===== src/rtl/spi_pkg.sv =====
// Shared types and defaults for the SPI slave receiver and its synchroniser.
package spi_pkg;

  typedef enum logic {
    IDLE  = 1'b0,
    SHIFT = 1'b1
  } spi_state_e;

  localparam int              SPI_DW         = 8;
  localparam logic [SPI_DW-1:0] SPI_DEFAULT_TX = 8'h00;

endpackage


===== src/rtl/spi_sync.sv =====
// Multi-stage flop chain bringing asynchronous SPI pins into the clk domain.
module spi_sync
  import spi_pkg::*;
#(
  parameter int               WIDTH   = 3,
  parameter int               STAGES  = 2,
  parameter logic [WIDTH-1:0] RST_VAL = '0
) (
  input  logic             clk,
  input  logic             rst_n,
  input  logic [WIDTH-1:0] d,
  output logic [WIDTH-1:0] q
);

  logic [WIDTH-1:0] chain [STAGES];

  // Reset to the bus idle levels so no false edge is seen on release.
  always_ff @(posedge clk or negedge rst_n) begin
    if (!rst_n) begin
      for (int i = 0; i < STAGES; i++) chain[i] <= RST_VAL;
    end else begin
      chain[0] <= d;
      for (int i = 1; i < STAGES; i++) chain[i] <= chain[i-1];
    end
  end

  assign q = chain[STAGES-1];

endmodule


===== src/rtl/spi_slave_rx.sv =====
// SPI mode-0 slave, MSB first, oversampled in the clk domain.
// Build option SPI_SLAVE_MISO_TRISTATE_EN releases miso to z while deselected.
//
// state | meaning
// IDLE  | deselected; miso at idle value; waiting for ss_n to fall
// SHIFT | selected; mosi shifted in on sck rise, miso shifted out on sck fall
module spi_slave_rx
  import spi_pkg::*;
#(
  parameter int            DW          = SPI_DW,
  parameter logic [DW-1:0] DEFAULT_TX  = DW'(SPI_DEFAULT_TX),
  parameter int            SYNC_STAGES = 2
) (
  input  logic          clk,
  input  logic          rst_n,
  input  logic          sck,
  input  logic          ss_n,
  input  logic          mosi,
  output logic          miso,
  input  logic [DW-1:0] tx_data,
  input  logic          tx_valid,
  output logic          tx_ready,
  output logic [DW-1:0] rx_data,
  output logic          rx_valid,
  output logic          busy
);

  localparam int            CW       = (DW > 1) ? $clog2(DW) : 1;
  localparam logic [CW-1:0] CNT_LAST = CW'(DW - 1);

  logic [2:0] pins_s;
  logic       sck_d, sck_dd, ss_d, ss_dd, mosi_d;
  logic       sck_rise, sck_fall, ss_fall, ss_rise;

  spi_state_e    state, state_nxt;
  logic [CW-1:0] bit_cnt, cnt_nxt;
  logic [DW-1:0] rx_shift, rx_nxt, tx_shift, tx_nxt, rx_data_nxt;
  logic [DW-1:0] load_word, rx_word;
  logic          reload, reload_nxt, miso_q, miso_nxt, tx_ready_nxt, rx_valid_nxt;

  spi_sync #(
    .WIDTH  (3),
    .STAGES (SYNC_STAGES),
    .RST_VAL(3'b010)
  ) u_sync (
    .clk  (clk),
    .rst_n(rst_n),
    .d    ({mosi, ss_n, sck}),
    .q    (pins_s)
  );

  // One extra stage so mosi stays aligned with the sck edge strobe.
  always_ff @(posedge clk or negedge rst_n) begin
    if (!rst_n) begin
      sck_d  <= 1'b0;
      sck_dd <= 1'b0;
      ss_d   <= 1'b1;
      ss_dd  <= 1'b1;
      mosi_d <= 1'b0;
    end else begin
      sck_d  <= pins_s[0];
      sck_dd <= sck_d;
      ss_d   <= pins_s[1];
      ss_dd  <= ss_d;
      mosi_d <= pins_s[2];
    end
  end

  assign sck_rise  = sck_d & ~sck_dd;
  assign sck_fall  = ~sck_d & sck_dd;
  assign ss_fall   = ~ss_d & ss_dd;
  assign ss_rise   = ss_d & ~ss_dd;
  assign load_word = tx_valid ? tx_data : DEFAULT_TX;

  always_ff @(posedge clk or negedge rst_n) begin
    if (!rst_n) begin
      state    <= IDLE;
      bit_cnt  <= '0;
      rx_shift <= '0;
      tx_shift <= '0;
      reload   <= 1'b0;
      miso_q   <= 1'b0;
      tx_ready <= 1'b0;
      rx_data  <= '0;
      rx_valid <= 1'b0;
    end else begin
      state    <= state_nxt;
      bit_cnt  <= cnt_nxt;
      rx_shift <= rx_nxt;
      tx_shift <= tx_nxt;
      reload   <= reload_nxt;
      miso_q   <= miso_nxt;
      tx_ready <= tx_ready_nxt;
      rx_data  <= rx_data_nxt;
      rx_valid <= rx_valid_nxt;
    end
  end

  always_comb begin
    state_nxt    = state;
    cnt_nxt      = bit_cnt;
    rx_nxt       = rx_shift;
    tx_nxt       = tx_shift;
    reload_nxt   = reload;
    miso_nxt     = miso_q;
    tx_ready_nxt = 1'b0;
    rx_valid_nxt = 1'b0;
    rx_data_nxt  = rx_data;
    rx_word      = {rx_shift[DW-2:0], mosi_d};
    case (state)
      IDLE: begin
        miso_nxt = 1'b0;
        if (ss_fall) begin
          tx_nxt       = load_word;
          tx_ready_nxt = 1'b1;
          miso_nxt     = load_word[DW-1];
          cnt_nxt      = '0;
          state_nxt    = SHIFT;
        end
      end
      SHIFT: begin
        // Deselect beats a coincident sck edge; the partial word is dropped.
        if (ss_rise) begin
          state_nxt  = IDLE;
          cnt_nxt    = '0;
          rx_nxt     = '0;
          reload_nxt = 1'b0;
          miso_nxt   = 1'b0;
        end else if (sck_rise) begin
          rx_nxt = rx_word;
          if (bit_cnt == CNT_LAST) begin
            rx_data_nxt  = rx_word;
            rx_valid_nxt = 1'b1;
            cnt_nxt      = '0;
            reload_nxt   = 1'b1;
          end else begin
            cnt_nxt = bit_cnt + 1'b1;
          end
        end else if (sck_fall) begin
          if (reload) begin
            tx_nxt       = load_word;
            tx_ready_nxt = 1'b1;
            reload_nxt   = 1'b0;
          end else begin
            tx_nxt = {tx_shift[DW-2:0], 1'b0};
          end
          miso_nxt = tx_nxt[DW-1];
        end
      end
      default: state_nxt = IDLE;
    endcase
  end

  assign busy = (state == SHIFT);

`ifdef SPI_SLAVE_MISO_TRISTATE_EN
  assign miso = (state == SHIFT) ? miso_q : 1'bz;
`else
  assign miso = miso_q;
`endif

endmodule


===== config.mk =====
export PLATFORM = ihp-sg13g2
export DESIGN_NAME = spi_slave_rx
export DESIGN_NICKNAME = d
export VERILOG_FILES = /design/src/rtl/spi_pkg.sv /design/src/rtl/spi_sync.sv /design/src/rtl/spi_slave_rx.sv
export SDC_FILE = /design/constraint.sdc
export NUM_CORES = 1
export LEC_CHECK = 0
export CELL_PAD_IN_SITES_DETAIL_PLACEMENT = 1
export CELL_PAD_IN_SITES_GLOBAL_PLACEMENT = 1
export CORE_AREA = 20 20 89 125
export CTS_CLUSTER_SIZE = 4
export DETAILED_ROUTE_END_ITERATION = 12
export DIE_AREA = 0 0 109 145
export DONT_BUFFER_PORTS = 1
export GPL_TIMING_DRIVEN = 1
export MAX_ROUTING_LAYER = Metal4
export PLACE_DENSITY_LB_ADDON = 0.1
export RECOVER_POWER = 25
export SLEW_MARGIN = 20
export SYNTH_ARGS = -nofsm -noshare
export SYNTH_HDL_FRONTEND = slang
export SYNTH_SLANG_ARGS = --single-unit

===== constraint.sdc =====
create_clock -name clk -period 1.15 [get_ports clk]
set_input_delay 0.115 -clock clk [delete_from_list [all_inputs] [get_ports clk]]
set_output_delay 0.115 -clock clk [all_outputs]
set_load 0.05 [all_outputs]

===== ihp-sg13g2_excerpts/config.mk =====
# Some lines of ihp-sg13g2/config.mk
# A value set with ?= is a default, which the design's own settings replace.
export DONT_USE_CELLS += \
sg13g2_lgcp_1 \
sg13g2_sighold \
sg13g2_slgcp_1 \
sg13g2_dfrbp_2
export IO_PLACER_V ?= Metal2
export IO_PLACER_H ?= Metal3
export MIN_ROUTING_LAYER    ?= Metal2
export MAX_ROUTING_LAYER    ?= Metal5

===== ihp-sg13g2_excerpts/tech.lef =====
# Some lines of ihp-sg13g2/lef/sg13g2_tech.lef
LAYER Metal2
  TYPE ROUTING ;
  DIRECTION VERTICAL ;
  PITCH 0.48 ;
  WIDTH 0.20 ;
END Metal2
LAYER Metal3
  TYPE ROUTING ;
  DIRECTION HORIZONTAL ;
  PITCH 0.42 ;
  WIDTH 0.20 ;
END Metal3
LAYER Metal4
  TYPE ROUTING ;
  DIRECTION VERTICAL ;
  PITCH 0.48 ;
  WIDTH 0.20 ;
END Metal4
LAYER Metal5
  TYPE ROUTING ;
  DIRECTION HORIZONTAL ;
  PITCH 0.42 ;
  WIDTH 0.20 ;
END Metal5
# Some lines of ihp-sg13g2/lef/sg13g2_stdcell.lef
SITE CoreSite
  CLASS CORE ;
  SIZE 0.48 BY 3.78 ;
END CoreSite

===== ihp-sg13g2_excerpts/setRC.tcl =====
# Some lines of ihp-sg13g2/setRC.tcl
# kohm/um and pF/um, for estimates until the routed wires are extracted.
set_layer_rc -layer Metal2 -resistance 2.53519E-03 -capacitance 1.69121E-04
set_layer_rc -layer Metal3 -resistance 1.54329E-03 -capacitance 1.82832E-04
set_layer_rc -layer Metal4 -resistance 6.31424E-04 -capacitance 1.66454E-04
set_layer_rc -layer Metal5 -resistance 6.84051E-04 -capacitance 8.57431E-05
set_wire_rc -signal -resistance 2.07259E-03 -capacitance 1.73072E-04
set_wire_rc -clock -resistance 2.48603E-03 -capacitance 1.44812E-04

===== ihp-sg13g2_excerpts/cells.lib =====
/* An excerpt, not the whole library; the values are those that the flow read. Cells: for some kinds
   of gate, the type with the most instances after synthesis of run 1. Some cells of the worst setup
   path after layout of run 1 are included. Some of that path's arcs have their delay table, in
   full. Everything else is left out. */
/* ihp-sg13g2/lib/sg13g2_stdcell_typ_1p20V_25C.lib */
library (sg13g2_stdcell_typ_1p20V_25C) {
  delay_model : table_lookup;
  capacitive_load_unit (1,pf);
  leakage_power_unit : "1pW";
  time_unit : "1ns";
  voltage_unit : "1V";
  nom_temperature : 25;
  nom_voltage : 1.2;
  operating_conditions (sg13g2_stdcell_typ_1p20V_25C) {
    process : 1;
    temperature : 25;
    voltage : 1.2;
  }
  lu_table_template (TIMING_DELAY_7x7ds1) {
    variable_1 : input_net_transition;
    variable_2 : total_output_net_capacitance;
  }
  cell (sg13g2_buf_8) {
    area : 23.5872;
    pin (X) {
      direction : "output";
      function : "A";
      timing () {
        related_pin : "A";
        timing_sense : positive_unate;
        timing_type : combinational;
        cell_fall (TIMING_DELAY_7x7ds1) {
          index_1 ("0.0186, 0.0966, 0.174, 0.3294, 0.6408, 1.263, 2.5074");
          index_2 ("0.001, 0.1872, 0.312, 0.5184, 0.864, 1.44, 2.4");
          values ( \
            "0.0630408, 0.128584, 0.164302, 0.222447, 0.319423, 0.480942, 0.749679", \
            "0.100198, 0.166951, 0.202729, 0.260967, 0.357986, 0.519298, 0.787991", \
            "0.124937, 0.193854, 0.229647, 0.287936, 0.384826, 0.546217, 0.814808", \
            "0.160674, 0.234479, 0.270332, 0.328381, 0.425315, 0.58644, 0.855168", \
            "0.209615, 0.292884, 0.329405, 0.386781, 0.483137, 0.643491, 0.912004", \
            "0.270826, 0.368124, 0.405768, 0.465241, 0.5607, 0.720198, 0.98756", \
            "0.347584, 0.465706, 0.509064, 0.569767, 0.666411, 0.82741, 1.09411" \
          );
        }
      }
    }
    pin (A) {
      direction : "input";
      capacitance : 0.00856578;
      rise_capacitance : 0.00870885;
      fall_capacitance : 0.00842272;
    }
  }
  cell (sg13g2_dfrbpq_1) {
    area : 48.9888;
    cell_leakage_power : 510.516;
    pin (Q) {
      direction : "output";
      function : "IQ";
    }
    pin (CLK) {
      direction : "input";
      capacitance : 0.00276968;
      rise_capacitance : 0.00296935;
      fall_capacitance : 0.00253673;
    }
    pin (D) {
      direction : "input";
      capacitance : 0.00141962;
      rise_capacitance : 0.00140953;
      fall_capacitance : 0.00142972;
    }
    pin (RESET_B) {
      direction : "input";
      capacitance : 0.00508666;
      rise_capacitance : 0.00509659;
      fall_capacitance : 0.00507838;
    }
    ff (IQ,IQN) {
      clear : "RESET_B'";
      clocked_on : "CLK";
      next_state : "D";
    }
  }
  cell (sg13g2_inv_1) {
    area : 5.4432;
    cell_leakage_power : 63.0032;
    pin (Y) {
      direction : "output";
      function : "!(A)";
    }
    pin (A) {
      direction : "input";
      capacitance : 0.00286745;
      rise_capacitance : 0.0029192;
      fall_capacitance : 0.00281571;
    }
  }
  cell (sg13g2_mux2_1) {
    area : 18.144;
    cell_leakage_power : 246.339;
    pin (X) {
      direction : "output";
      function : "(!S*A0)+(S*A1)";
    }
    pin (A0) {
      direction : "input";
      capacitance : 0.00278055;
      rise_capacitance : 0.00282301;
      fall_capacitance : 0.00273808;
    }
    pin (A1) {
      direction : "input";
      capacitance : 0.00288461;
      rise_capacitance : 0.0029269;
      fall_capacitance : 0.00284232;
    }
    pin (S) {
      direction : "input";
      capacitance : 0.00505031;
      rise_capacitance : 0.00509659;
      fall_capacitance : 0.00500403;
    }
  }
  cell (sg13g2_nand2b_2) {
    area : 14.5152;
    pin (Y) {
      direction : "output";
      function : "!(!A_N*B)";
      timing () {
        related_pin : "A_N";
        timing_sense : positive_unate;
        timing_type : combinational;
        cell_rise (TIMING_DELAY_7x7ds1) {
          index_1 ("0.0186, 0.0966, 0.174, 0.3294, 0.6408, 1.263, 2.5074");
          index_2 ("0.001, 0.0468, 0.078, 0.1296, 0.216, 0.36, 0.6");
          values ( \
            "0.0679004, 0.13623, 0.179769, 0.251552, 0.371601, 0.570745, 0.902864", \
            "0.107314, 0.176272, 0.219833, 0.291523, 0.411156, 0.610886, 0.943022", \
            "0.133942, 0.204032, 0.247426, 0.319054, 0.438709, 0.63826, 0.970171", \
            "0.172589, 0.24539, 0.288625, 0.359612, 0.479198, 0.677945, 1.0105", \
            "0.227716, 0.306691, 0.349367, 0.420226, 0.53914, 0.737793, 1.06937", \
            "0.300297, 0.393859, 0.437776, 0.508459, 0.626295, 0.824276, 1.15468", \
            "0.395982, 0.512954, 0.56183, 0.633135, 0.750151, 0.946037, 1.2761" \
          );
        }
      }
    }
    pin (A_N) {
      direction : "input";
      capacitance : 0.00219968;
      rise_capacitance : 0.00223209;
      fall_capacitance : 0.00216728;
    }
    pin (B) {
      direction : "input";
      capacitance : 0.00561566;
      rise_capacitance : 0.00570838;
      fall_capacitance : 0.00552294;
    }
  }
  cell (sg13g2_o21ai_1) {
    area : 9.072;
    cell_leakage_power : 126.64;
    pin (Y) {
      direction : "output";
      function : "!((A1+A2)*B1)";
    }
    pin (A1) {
      direction : "input";
      capacitance : 0.00337155;
      rise_capacitance : 0.00346418;
      fall_capacitance : 0.00327892;
    }
    pin (A2) {
      direction : "input";
      capacitance : 0.0033406;
      rise_capacitance : 0.00352754;
      fall_capacitance : 0.00315366;
    }
    pin (B1) {
      direction : "input";
      capacitance : 0.00320963;
      rise_capacitance : 0.00329962;
      fall_capacitance : 0.00311964;
    }
  }
}

# == The excerpt's cells in the synthesized netlist of run 1 ==
# synth_cell_usage
cell,count,area_um2
dfrbpq_1,41,2008.5
inv_1,18,98.0
o21ai_1,16,145.2
mux2_1,15,272.2
buf_8,1,23.6
nand2b_2,1,14.5
other types (18),54,497.1
all cells,146,3059.0

# == Cell delays on the worst setup path of the routed design of run 1 ==
# With extracted wires. A load is pins plus wire; the timer also models wire resistance, so a delay can differ from the table's value at that load.
# layout_launch
path_type,register to register
launch_clock_arrival_ns,0.2219
# layout_arcs
cell,arc,edge_in_out,wire_delay_in_ns,input_transition_ns,fanout,load_pF,arc_delay_ns,out_arrival_ns
dfrbpq_1,CLK->Q,rise->rise,0.0000,0.0418,4,0.0138,0.2047,0.4266
nand2b_2,A_N->Y,rise->rise,0.0000,0.0644,8,0.0364,0.1437,0.5704
nand3_1,C->Y,rise->fall,0.0006,0.0882,2,0.0061,0.1121,0.6831
or2_1,B->X,fall->fall,0.0001,0.0887,4,0.0299,0.1952,0.8784
buf_8,A->X,fall->fall,0.0002,0.1043,7,0.0461,0.1186,0.9971
mux2_1,S->X,fall->rise,0.0009,0.0342,1,0.0043,0.1325,1.1305
# layout_path_end
arrival_ns,1.1305
t_required_ns,1.2536
setup_slack_ns,0.1231

==> results of run 1 <==
## report_power, final
group / internal [mW] / switching, mW / total, mW
logic: 0.121 / 0.130 / 0.251
registers: 2.10 / 0.0776 / 2.17
clock network: 0.305 / 0.322 / 0.628
total: 2.52 / 0.530 / 3.05
## per-stage QoR
stage                     setup WS [ns]   util  hold WS, ns
after floorplan                  0.0735      -        0.147
after global placement            0.122  0.436        0.147
after detailed placement          0.120  0.436        0.147
after CTS                         0.102  0.474      0.00342
after global routing             0.0291  0.481       0.0678
final                             0.123  0.481       0.0869
## Yosys cell counts
library cell	count	share of area
a21oi_1	4	0.012
a221oi_1	1	0.0047
a22oi_1	1	0.0035
and2_1	2	0.0059
and3_1	2	0.0083
buf_2	3	0.0089
buf_4	1	0.0047
buf_8	1	0.0077
dfrbpq_1	41	0.66
inv_1	18	0.032
mux2_1	15	0.089
nand2_1	12	0.028
nand2b_1	4	0.012
nand2b_2	1	0.0047
nand3_1	12	0.036
nand3b_1	1	0.0042
nand4_1	1	0.0036
nor2_1	3	0.0071
nor2b_1	2	0.0059
nor2b_2	1	0.0042
nor3_1	2	0.0059
o21ai_1	16	0.047
or2_1	1	0.0030
xor2_1	1	0.0047
## sequential cells by signal, indices dropped and copies added, names as in the netlist, 3 cells and up
register      flops
bit_cnt           3
tx_shift          7
u_sync.chain      3
rx_data           8
u_sync.q          3
rx_shift          7
## cell families after synthesis
logic type      synth area share
simple gates               0.129
flops                      0.657
buf+inv                   0.0534
compound gates            0.0676
mux                       0.0890
xor+xnor                 0.00475
## cell usage in the layout (no fill, tap or decap), drive strengths merged
cell / synthesis / final
a21oi: 4 / 4
a221oi: 1 / 1
a22oi: 1 / 1
and2: 2 / 2
and3: 2 / 2
buf: 5 / 16
dfrbpq: 41 / 41
dlygate4sd3: 0 / 8
inv: 18 / 25
mux2: 15 / 15
nand2: 12 / 12
nand2b: 5 / 5
nand3: 12 / 12
nand3b: 1 / 1
nand4: 1 / 1
nor2: 3 / 3
nor2b: 3 / 3
nor3: 2 / 2
o21ai: 16 / 16
or2: 1 / 1
xor2: 1 / 1
## area by class of cell
cell class              instances  area share
flip-flops and latches         41       0.596
repair buffers                 15      0.0609
inverters                      18      0.0291
clock inverters                 7      0.0113
clock buffers                   9      0.0388
multi-input cells              82       0.263
## timing repair
action                                  CTS  global route
endpoints found under the setup margin    0             3
hold endpoints to repair                 10            18
setup buffers                             0             1
hold buffers                              6             2
## path summary, 6_finish.rpt
kind,start,end,slack (ns),cells after the start
min,tx_data[0],tx_shift[0],0.09,2
min reg2reg,u_sync.q[2],mosi_d,0.20,0
max reg2reg,ss_d,rx_data[1],0.12,5
max in group asynchronous,rst_n,rx_shift[6],0.30,1
max,ss_d,rx_data[1],0.12,5
min in group asynchronous,rst_n,tx_shift[6],0.36,1
## per-layer routing
layer | part of all wire | wire length [µm] | vias to the layer above | GRT usage
Metal1 | - | - | 571 | -
Metal2 | 0.58 | 2700 | 472 | 0.125
Metal3 | 0.41 | 1930 | 7 | 0.0643
Metal4 | 0.011 | 51 | 0 | 0
Metal5 | 0 | 0 | - | -
## worst max-delay path: stages, from the launching register on
cell and delay, ns:
dfrbpq_1 0.20, nand2b_2 0.14, nand3_1 0.11, or2_1 0.20, buf_8 0.12, mux2_1 0.13
==> impl_metrics.py, run 1 <==
metrics = {
    "outcome": {
        "outcome": "finished with violations",
        "failed_checks": "max-fanout violations",
    },
    "clock_tree": {
        "clock_latency_ns": 0.23,
        "clock_path_buffers": 2,
        "cts_tree": "built",
        "clock-sinks": 41,
        "post_cts_resized": 0,
        "cts_buffers": 9,
        "clk_pin_slew_worst_paths_ns": 0.04,
        "cts_root_buf": "buf_4",
        "htreeDepth": 3,
    },
    "drt": {
        "drt_iter0_drc": 58,
        "drt-total-wl_um": 4690,
        "ant_nets": 0,
        "drt_pre_antenna_iters": 4,
        "drc": 0,
        "vias": 1050,
        "wire_per_inst_um": 27.2,
        "post_drt_via_cell_ratio": 6.10,
    },
    "die": {
        "initial_core_util": 0.437,
        "core_um2": 7010,
        "placementRows": 27,
        "die_x_um": 109,
        "num_tap_cells": 0,
        "die-area_um2": 15800,
        "die_h_um": 145,
        "io_pins": 26,
    },
    "place": {
        "gp_congestion": 0.634,
        "placed_area_um2": 3050,
        "dp_hpwl_um": 3360,
        "dp.cells": 147,
        "portBuffers": 0,
    },
    "final_layout": {
        "diodes": 0,
        "finalInstanceArea_um2": 3370,
        "stdcell_count": 172,
        "n_fill_cell": 451,
        "multi_input_area_um2": 887,
        "regArea_um2": 2010,
        "final_nets": 181,
        "drive_gt1_frac": 0.0756,
        "area_growth_pct": 10.1,
    },
    "logic_synthesis": {
        "synth_cell_types": 24,
        "netlist_instances": 146,
        "ys_warn_count": 1,
        "ys_seq_area_frac": 0.657,
        "ys_ff_latch": 41,
        "syn_nets": 160,
        "netlist_area_um2": 3060,
        "syn_avg_cell_area_um2": 21.0,
    },
    "grt": {
        "antenna_found_initial": 0,
        "overflow": 0,
        "grt_max_degree": 36,
        "grt_pass1_wl_um": 7620,
        "first_global_vias": 1134,
        "track_usage": 0.0632,
    },
    "timing": {
        "max_freq_ghz": 0.974,
        "tightest_slew_ns": 0.501,
        "slew_viol_final": 0,
        "min_period_over_period": 0.893,
        "drv_fanout": 2,
        "fin_setup_tns_ns": 0,
        "rsz0062_at_grt": "no",
        "maxSlewHeadroom": 0.800,
        "period_minus_slack_ns": 1.03,
        "setup_viol": 0,
        "hold_viol_final": 0,
        "fin_worst_skew_ns": 0.00416,
    },
    "setup_path": {
        "arrival_ns": 1.13,
        "start_kind": "flop",
        "path_class": "flop to flop",
        "critical_path.max_fanout": 8,
        "cp.required_ns": 1.25,
        "crit_path_end_kind": "flop",
    },
    "power": {
        "ir_drop_v": 0.0129,
        "power_density_nw_per_um2": 906,
        "p_leak_nw": 232,
        "power.total_mw": 3.05,
    },
    "job": {
        "drv_cap": 0,
    },
    "min_path": {
        "min_path_type": "input pin to flop",
    },
}
(Power assumes the default switching activity.)
==> run 2, diff against run 1 <==
--- a/config.mk
+++ b/config.mk
@@ -5,12 +5,13 @@
 export SDC_FILE = /design/constraint.sdc
 export NUM_CORES = 1
 export LEC_CHECK = 0
+export ABC_AREA = 1
 export CELL_PAD_IN_SITES_DETAIL_PLACEMENT = 1
 export CELL_PAD_IN_SITES_GLOBAL_PLACEMENT = 1
-export CORE_AREA = 20 20 89 125
+export CORE_AREA = 20 20 89 126
 export CTS_CLUSTER_SIZE = 4
 export DETAILED_ROUTE_END_ITERATION = 12
-export DIE_AREA = 0 0 109 145
+export DIE_AREA = 0 0 109 146
 export DONT_BUFFER_PORTS = 1
 export GPL_TIMING_DRIVEN = 1
 export MAX_ROUTING_LAYER = Metal4
==> impl_metrics.py, run 2 <==
metrics = {
    "setup_path": {
        "start_kind": "input pin",
        "cpPeakStageDelay_ns": 0.37,
        "arrival_ns": 1.12,
        "r2r_cells": 5,
        "crit_path_end_kind": "async pin",
        "cp.required_ns": 1.23,
        "critical-path-top-delay-family": "buffers and inverters",
        "cp_cell_sequence": "dlygate4sd3_1 > buf_1 > buf_1 > buf_2",
        "critical_path.max_fanout": 8,
        "path_class": "input pin to async pin",
        "cp_common_cell": "buf_1",
        "rrSetupSlack_ns": 0.15,
        "crit_buf_inv": 4,
        "slowest_stage": "dlygate4sd3_1",
        "r2r-start": "ss_d",
        "r2r-end": "rx_shift[6]",
    },
    "drt": {
        "wire_per_inst_um": 24.8,
        "drt_iter0_drc": 31,
        "drc": 0,
        "vias": 1182,
        "drt_pre_antenna_iters": 4,
        "drt-total-wl_um": 5210,
        "post_drt_via_cell_ratio": 5.63,
        "ant_nets": 0,
    },
    "min_path": {
        "worstHoldEndpoint": "tx_shift[0]",
        "hold_start": "tx_data[0]",
        "min_path_type": "input pin to flop",
        "min_path_cells": 3,
    },
    "logic_synthesis": {
        "ys_seq_area_frac": 0.646,
        "ys_top_cells_by_count": "nand2_1 (55), dfrbpq_1 (41), inv_1 (23), o21ai_1 (23), nor2_1 (9)",
        "ys_warn_count": 1,
        "synthMuxAreaShare": 0,
        "syn_avg_cell_area_um2": 17.4,
        "yosysTopAreaCell": "dfrbpq_1",
        "synth_compound_area_frac": 0.0835,
        "yosysTopAreaCellShare": 0.646,
        "netlist_area_um2": 3110,
        "syn_nets": 193,
        "yosys_most_used_dff": "dfrbpq_1",
        "ys_ff_latch": 41,
        "synth_cell_types": 17,
        "yosys.area_share.simple": 0.201,
        "synth_comb_area_leader": "simple AND/OR/NAND/NOR gates",
        "netlist_instances": 179,
        "synth.area.top_cells": "dfrbpq_1 (65%), nand2_1 (13%), o21ai_1 (6.7%)",
        "yosysMostFrequentCell": "nand2_1",
        "synth_xor_xnor_area_share": 0.00467,
    },
    "die": {
        "die_h_um": 146,
        "placementRows": 27,
        "die_x_um": 109,
        "num_tap_cells": 0,
        "die-area_um2": 15900,
        "core_um2": 7010,
        "initial_core_util": 0.444,
        "io_pins": 26,
    },
    "place": {
        "placed_area_um2": 3110,
        "portBuffers": 0,
        "dp.cells": 182,
        "dp_hpwl_um": 3580,
        "gp_congestion": 0.647,
    },
    "clock_tree": {
        "cts_tree": "built",
        "cts_root_buf": "buf_4",
        "cts_buffers": 9,
        "clock_path_buffers": 2,
        "clk_pin_slew_worst_paths_ns": 0.04,
        "htreeDepth": 3,
        "clock-sinks": 41,
        "clock_latency_ns": 0.23,
    },
    "timing": {
        "timing.hold.ws_ns": 0.0569,
        "rsz0062_at_grt": "no",
        "period_minus_slack_ns": 1.04,
        "slew_viol_final": 0,
        "tightest_slew_ns": 0.259,
        "maxSlewHeadroom": 0.897,
        "fin_setup_tns_ns": 0,
        "max_freq_ghz": 0.960,
        "hold_viol_final": 0,
        "fin_worst_skew_ns": 0.00352,
        "min_period_over_period": 0.906,
        "drv_fanout": 0,
        "setup_viol": 0,
    },
    "final_layout": {
        "finalInstanceArea_um2": 3420,
        "drive_gt1_frac": 0.105,
        "mostFrequentLayoutCell": "nand2_1",
        "top_register": "rx_data",
        "largest_reg_flops": 8,
        "mostFrequentLayoutCells": "nand2_1 (55), dfrbpq_1 (41), inv_1 (30)",
        "area_growth_pct": 10.0,
        "n_fill_cell": 471,
        "reg_top3": "rx_data: 8 flops, rx_shift: 7 flops, tx_shift: 7 flops",
        "stdcell_count": 210,
        "final_nets": 219,
        "diodes": 0,
    },
    "grt": {
        "grt_pass1_wl_um": 8150,
        "antenna_found_initial": 0,
        "grt_max_degree": 20,
        "track_usage": 0.0684,
        "overflow": 0,
        "first_global_vias": 1269,
    },
    "power": {
        "p_leak_nw": 219,
        "ir_drop_v": 0.0117,
        "power_density_nw_per_um2": 903,
    },
    "job": {
        "drv_cap": 0,
    },
    "outcome": {
        "outcome": "finished, final reports clean",
    },
}
[run 2: cell types whose count changed in the layout (fill, tap and decap cells not counted), moves of 4 or more]
cell      previous run  this run
mux2_1              15         0
nor2_1               3         9
o21ai_1             16        23
nand3_1             12         4
nand2b_1             4         0
inv_1               25        30
buf_1                5         9
nand2_2              0         5
nand2_1             12        55
[run 2: power breakdown]
group,switching (mW),total [mW],internal (mW)
logic,0.163,0.262,0.0993
clock network,0.325,0.630,0.305
registers,0.0900,2.20,2.11
[run 2: worst max path at each step]
stage,startpoint,endpoint,slack (ns),depth (start not counted)
6_report,rst_n,sck_d,0.11,4
5_1_grt,sck_d,rx_shift[3],0.03,6
4_1_cts,ss_d,rx_shift[6],0.13,5
3_5_place_dp,sck_d,rx_shift[2],0.14,6
3_3_place_gp,sck_d,rx_shift[3],0.18,6
2_1_floorplan,busy,rx_data[0],0.16,5
[run 2: routing by layer]
| layer | vias to the layer above | global-route usage | wire, µm |
|---|---|---|---|
| Metal5 | - | - | 0 |
| Metal4 | 0 | 0 | 42 |
| Metal3 | 4 | 0.0658 | 2160 |
| Metal2 | 532 | 0.140 | 3010 |
| Metal1 | 646 | - | - |
[run 2: tightest hold or removal path, delay by kind of cell]
family	cells	cell delay, ns
compound gates	1	0.04
simple gates	2	0.10
[run 2: final cells by class]
type	instances	area, µm²	share of cell area
clock buffer	9	131	0.0382
clock inverter	7	38.1	0.0111
inverter	27	161	0.0472
multi-input combinational	109	900	0.263
sequential	41	2010	0.587
timing repair buffer	17	181	0.0531
[run 2: logic make-up (layout without fill, tap and decap cells)]
logic type      Yosys count  in the layout
flops                    41             41
simple gates             80             80
compound gates           28             28
xor+xnor                  1              1
buf+inv                  29             60
[run 2: what timing repair did]
item	in CTS	in global routing
setup buffers	0	0
hold endpoints to repair	22	0
setup endpoints to repair	0	8
hold buffers	6	0
gates resized for setup	0	1
[run 2: stage by stage]
| stage | total power [mW] | utilization | worst slack, ns |
|---|---|---|---|
| 2_1_floorplan | 2.38 | - | 0.161 |
| 3_3_place_gp | 2.43 | 0.444 | 0.181 |
| 3_5_place_dp | 2.45 | 0.444 | 0.144 |
| 4_1_cts | 3.11 | 0.482 | 0.132 |
| 5_1_grt | 3.23 | 0.488 | 0.0307 |
| 6_report | 3.09 | 0.488 | 0.109 |
==> run 3, diff against run 2 <==
==> constraint.sdc (replaced) <==
create_clock -name clk -period 1 [get_ports clk]
set_input_delay 0.1 -clock clk [delete_from_list [all_inputs] [get_ports clk]]
set_output_delay 0.1 -clock clk [all_outputs]
set_load 0.05 [all_outputs]
==> impl_metrics.py, run 3 (synthesized netlist as in run 2, its figures left out) <==
metrics = {
    "place": {
        "portBuffers": 0,
        "dp.cells": 195,
        "place_ws_ns": 0.0304,
        "gp_congestion": 0.656,
        "placed_area_um2": 3210,
        "dp_hpwl_um": 3760,
    },
    "final_layout": {
        "area_growth_pct": 11.7,
        "largest_reg_flops": 8,
        "stdcell_count": 218,
        "finalInstanceArea_um2": 3470,
        "mostFrequentLayoutCell": "nand2_1",
        "reg_top3": "rx_data: 8 flops, rx_shift: 7 flops, tx_shift: 7 flops",
        "mostFrequentLayoutCells": "nand2_1 (55), dfrbpq_1 (40), inv_1 (28)",
        "fin_util": 0.495,
        "top_register": "rx_data",
        "final_nets": 227,
        "drive_gt1_frac": 0.133,
        "diodes": 0,
    },
    "drt": {
        "dr_wl_metal3_um": 1920,
        "drt_iter0_drc": 82,
        "wl_metal2_um": 3060,
        "drt-total-wl_um": 5020,
        "drc": 0,
        "drt_pre_antenna_iters": 4,
        "post_drt_via_cell_ratio": 5.50,
        "ant_nets": 0,
        "wire_per_inst_um": 23.0,
        "wl_metal4_um": 35,
        "vias": 1198,
    },
    "die": {
        "die_h_um": 146,
        "die-area_um2": 15900,
        "num_tap_cells": 0,
        "placementRows": 27,
        "io_pins": 26,
        "core_um2": 7010,
        "initial_core_util": 0.444,
        "die_x_um": 109,
    },
    "grt": {
        "track_usage": 0.0686,
        "antenna_found_initial": 0,
        "first_global_vias": 1298,
        "overflow": 0,
        "grt_max_degree": 42,
        "grt_pass1_wl_um": 8270,
    },
    "clock_tree": {
        "clock-sinks": 41,
        "clock_path_buffers": 2,
        "clock_latency_ns": 0.23,
        "htreeDepth": 3,
        "cts_tree": "built",
        "cts_buffers": 9,
        "cts_root_buf": "buf_4",
        "clk_pin_slew_worst_paths_ns": 0.04,
    },
    "timing": {
        "fin_ws_ns": 0.0919,
        "max_freq_ghz": 1.10,
        "hold_viol_final": 0,
        "maxSlewHeadroom": 0.782,
        "setup_viol": 0,
        "slew_viol_final": 0,
        "drv_fanout": 1,
        "rsz0062_at_grt": "no",
        "timing.hold.ws_ns": 0.0549,
        "fin_worst_skew_ns": 0.00448,
        "fin_setup_tns_ns": 0,
        "min_period_over_period": 0.908,
        "period_minus_slack_ns": 0.908,
        "tightest_slew_ns": 0.548,
    },
    "setup_path": {
        "r2r-start": "ss_d",
        "cp_common_cell": "nand2_1",
        "rrSetupSlack_ns": 0.09,
        "critical_path.max_fanout": 5,
        "slowest_stage": "dfrbpq_1",
        "cpPeakStageDelay_ns": 0.24,
        "critical-path-top-delay-family": "simple AND/OR/NAND/NOR gates",
        "start_kind": "flop",
        "crit_path_end_kind": "flop",
        "r2r-end": "bit_cnt[1]",
        "path_class": "flop to flop",
        "arrival_ns": 1.01,
        "r2r_cells": 5,
        "cp_cell_sequence": "nor2_2 > o21ai_1 > nand2_1 > nand2_1 > nand2_1",
        "cp.required_ns": 1.11,
        "endpoint": "bit_cnt[1]",
        "crit_buf_inv": 0,
        "worst-path-stages": 5,
        "critPathLaunch": "ss_d",
    },
    "job": {
        "drv_cap": 0,
    },
    "power": {
        "power.total_mw": 3.56,
        "p_leak_nw": 216,
        "ir_drop_v": 0.00527,
        "power_density_nw_per_um2": 1030,
    },
    "min_path": {
        "min_path_type": "input pin to flop",
    },
    "outcome": {
        "outcome": "finished with violations",
        "failed_checks": "max-fanout violations",
    },
}
==> run 3: cell type report <==
| cell class | instances | area, µm² |
|---|---|---|
| clock inverter | 7 | 38.1 |
| fill | 486 | 3530 |
| sequential | 41 | 2010 |
| timing repair buffer | 25 | 223 |
| clock buffer | 9 | 131 |
| multi-input combinational | 109 | 904 |
| inverter | 27 | 165 |
==> run 3: worst min-delay path by stage <==
stage                          start               to  depth (start not counted)
after floorplan                  sck  u_sync.chain[3]                          0
after global placement           sck  u_sync.chain[3]                          0
after detailed placement         sck  u_sync.chain[3]                          0
after CTS                      rst_n      tx_shift[3]                          0
after global routing      tx_data[7]             miso                          3
final                     tx_data[7]             miso                          3
==> run 3: worst min-delay path, cell delays in order <==
cell and delay (ns):
nor2b_1 0.06, nand2_1 0.03, a21oi_1 0.06
==> run 3: metal layers <==
layer   vias up  part of all wire  track usage
Metal4        0            0.0070            0
Metal2      534              0.61        0.141
Metal5        -                 0            -
Metal3        4              0.38       0.0663
Metal1      660                 -            -
==> run 3: repair_timing <==
item,CTS,global route
gates resized for setup,0,7
hold endpoints to repair,44,41
endpoints found under the setup margin,0,16
hold buffers,3,1
setup buffers,0,3
==> run 3: power breakdown <==
| group | switching (mW) | total (mW) | internal, mW |
|---|---|---|---|
| combinational | 0.205 | 0.324 | 0.119 |
| clock | 0.380 | 0.731 | 0.351 |
| sequential | 0.0828 | 2.51 | 2.43 |
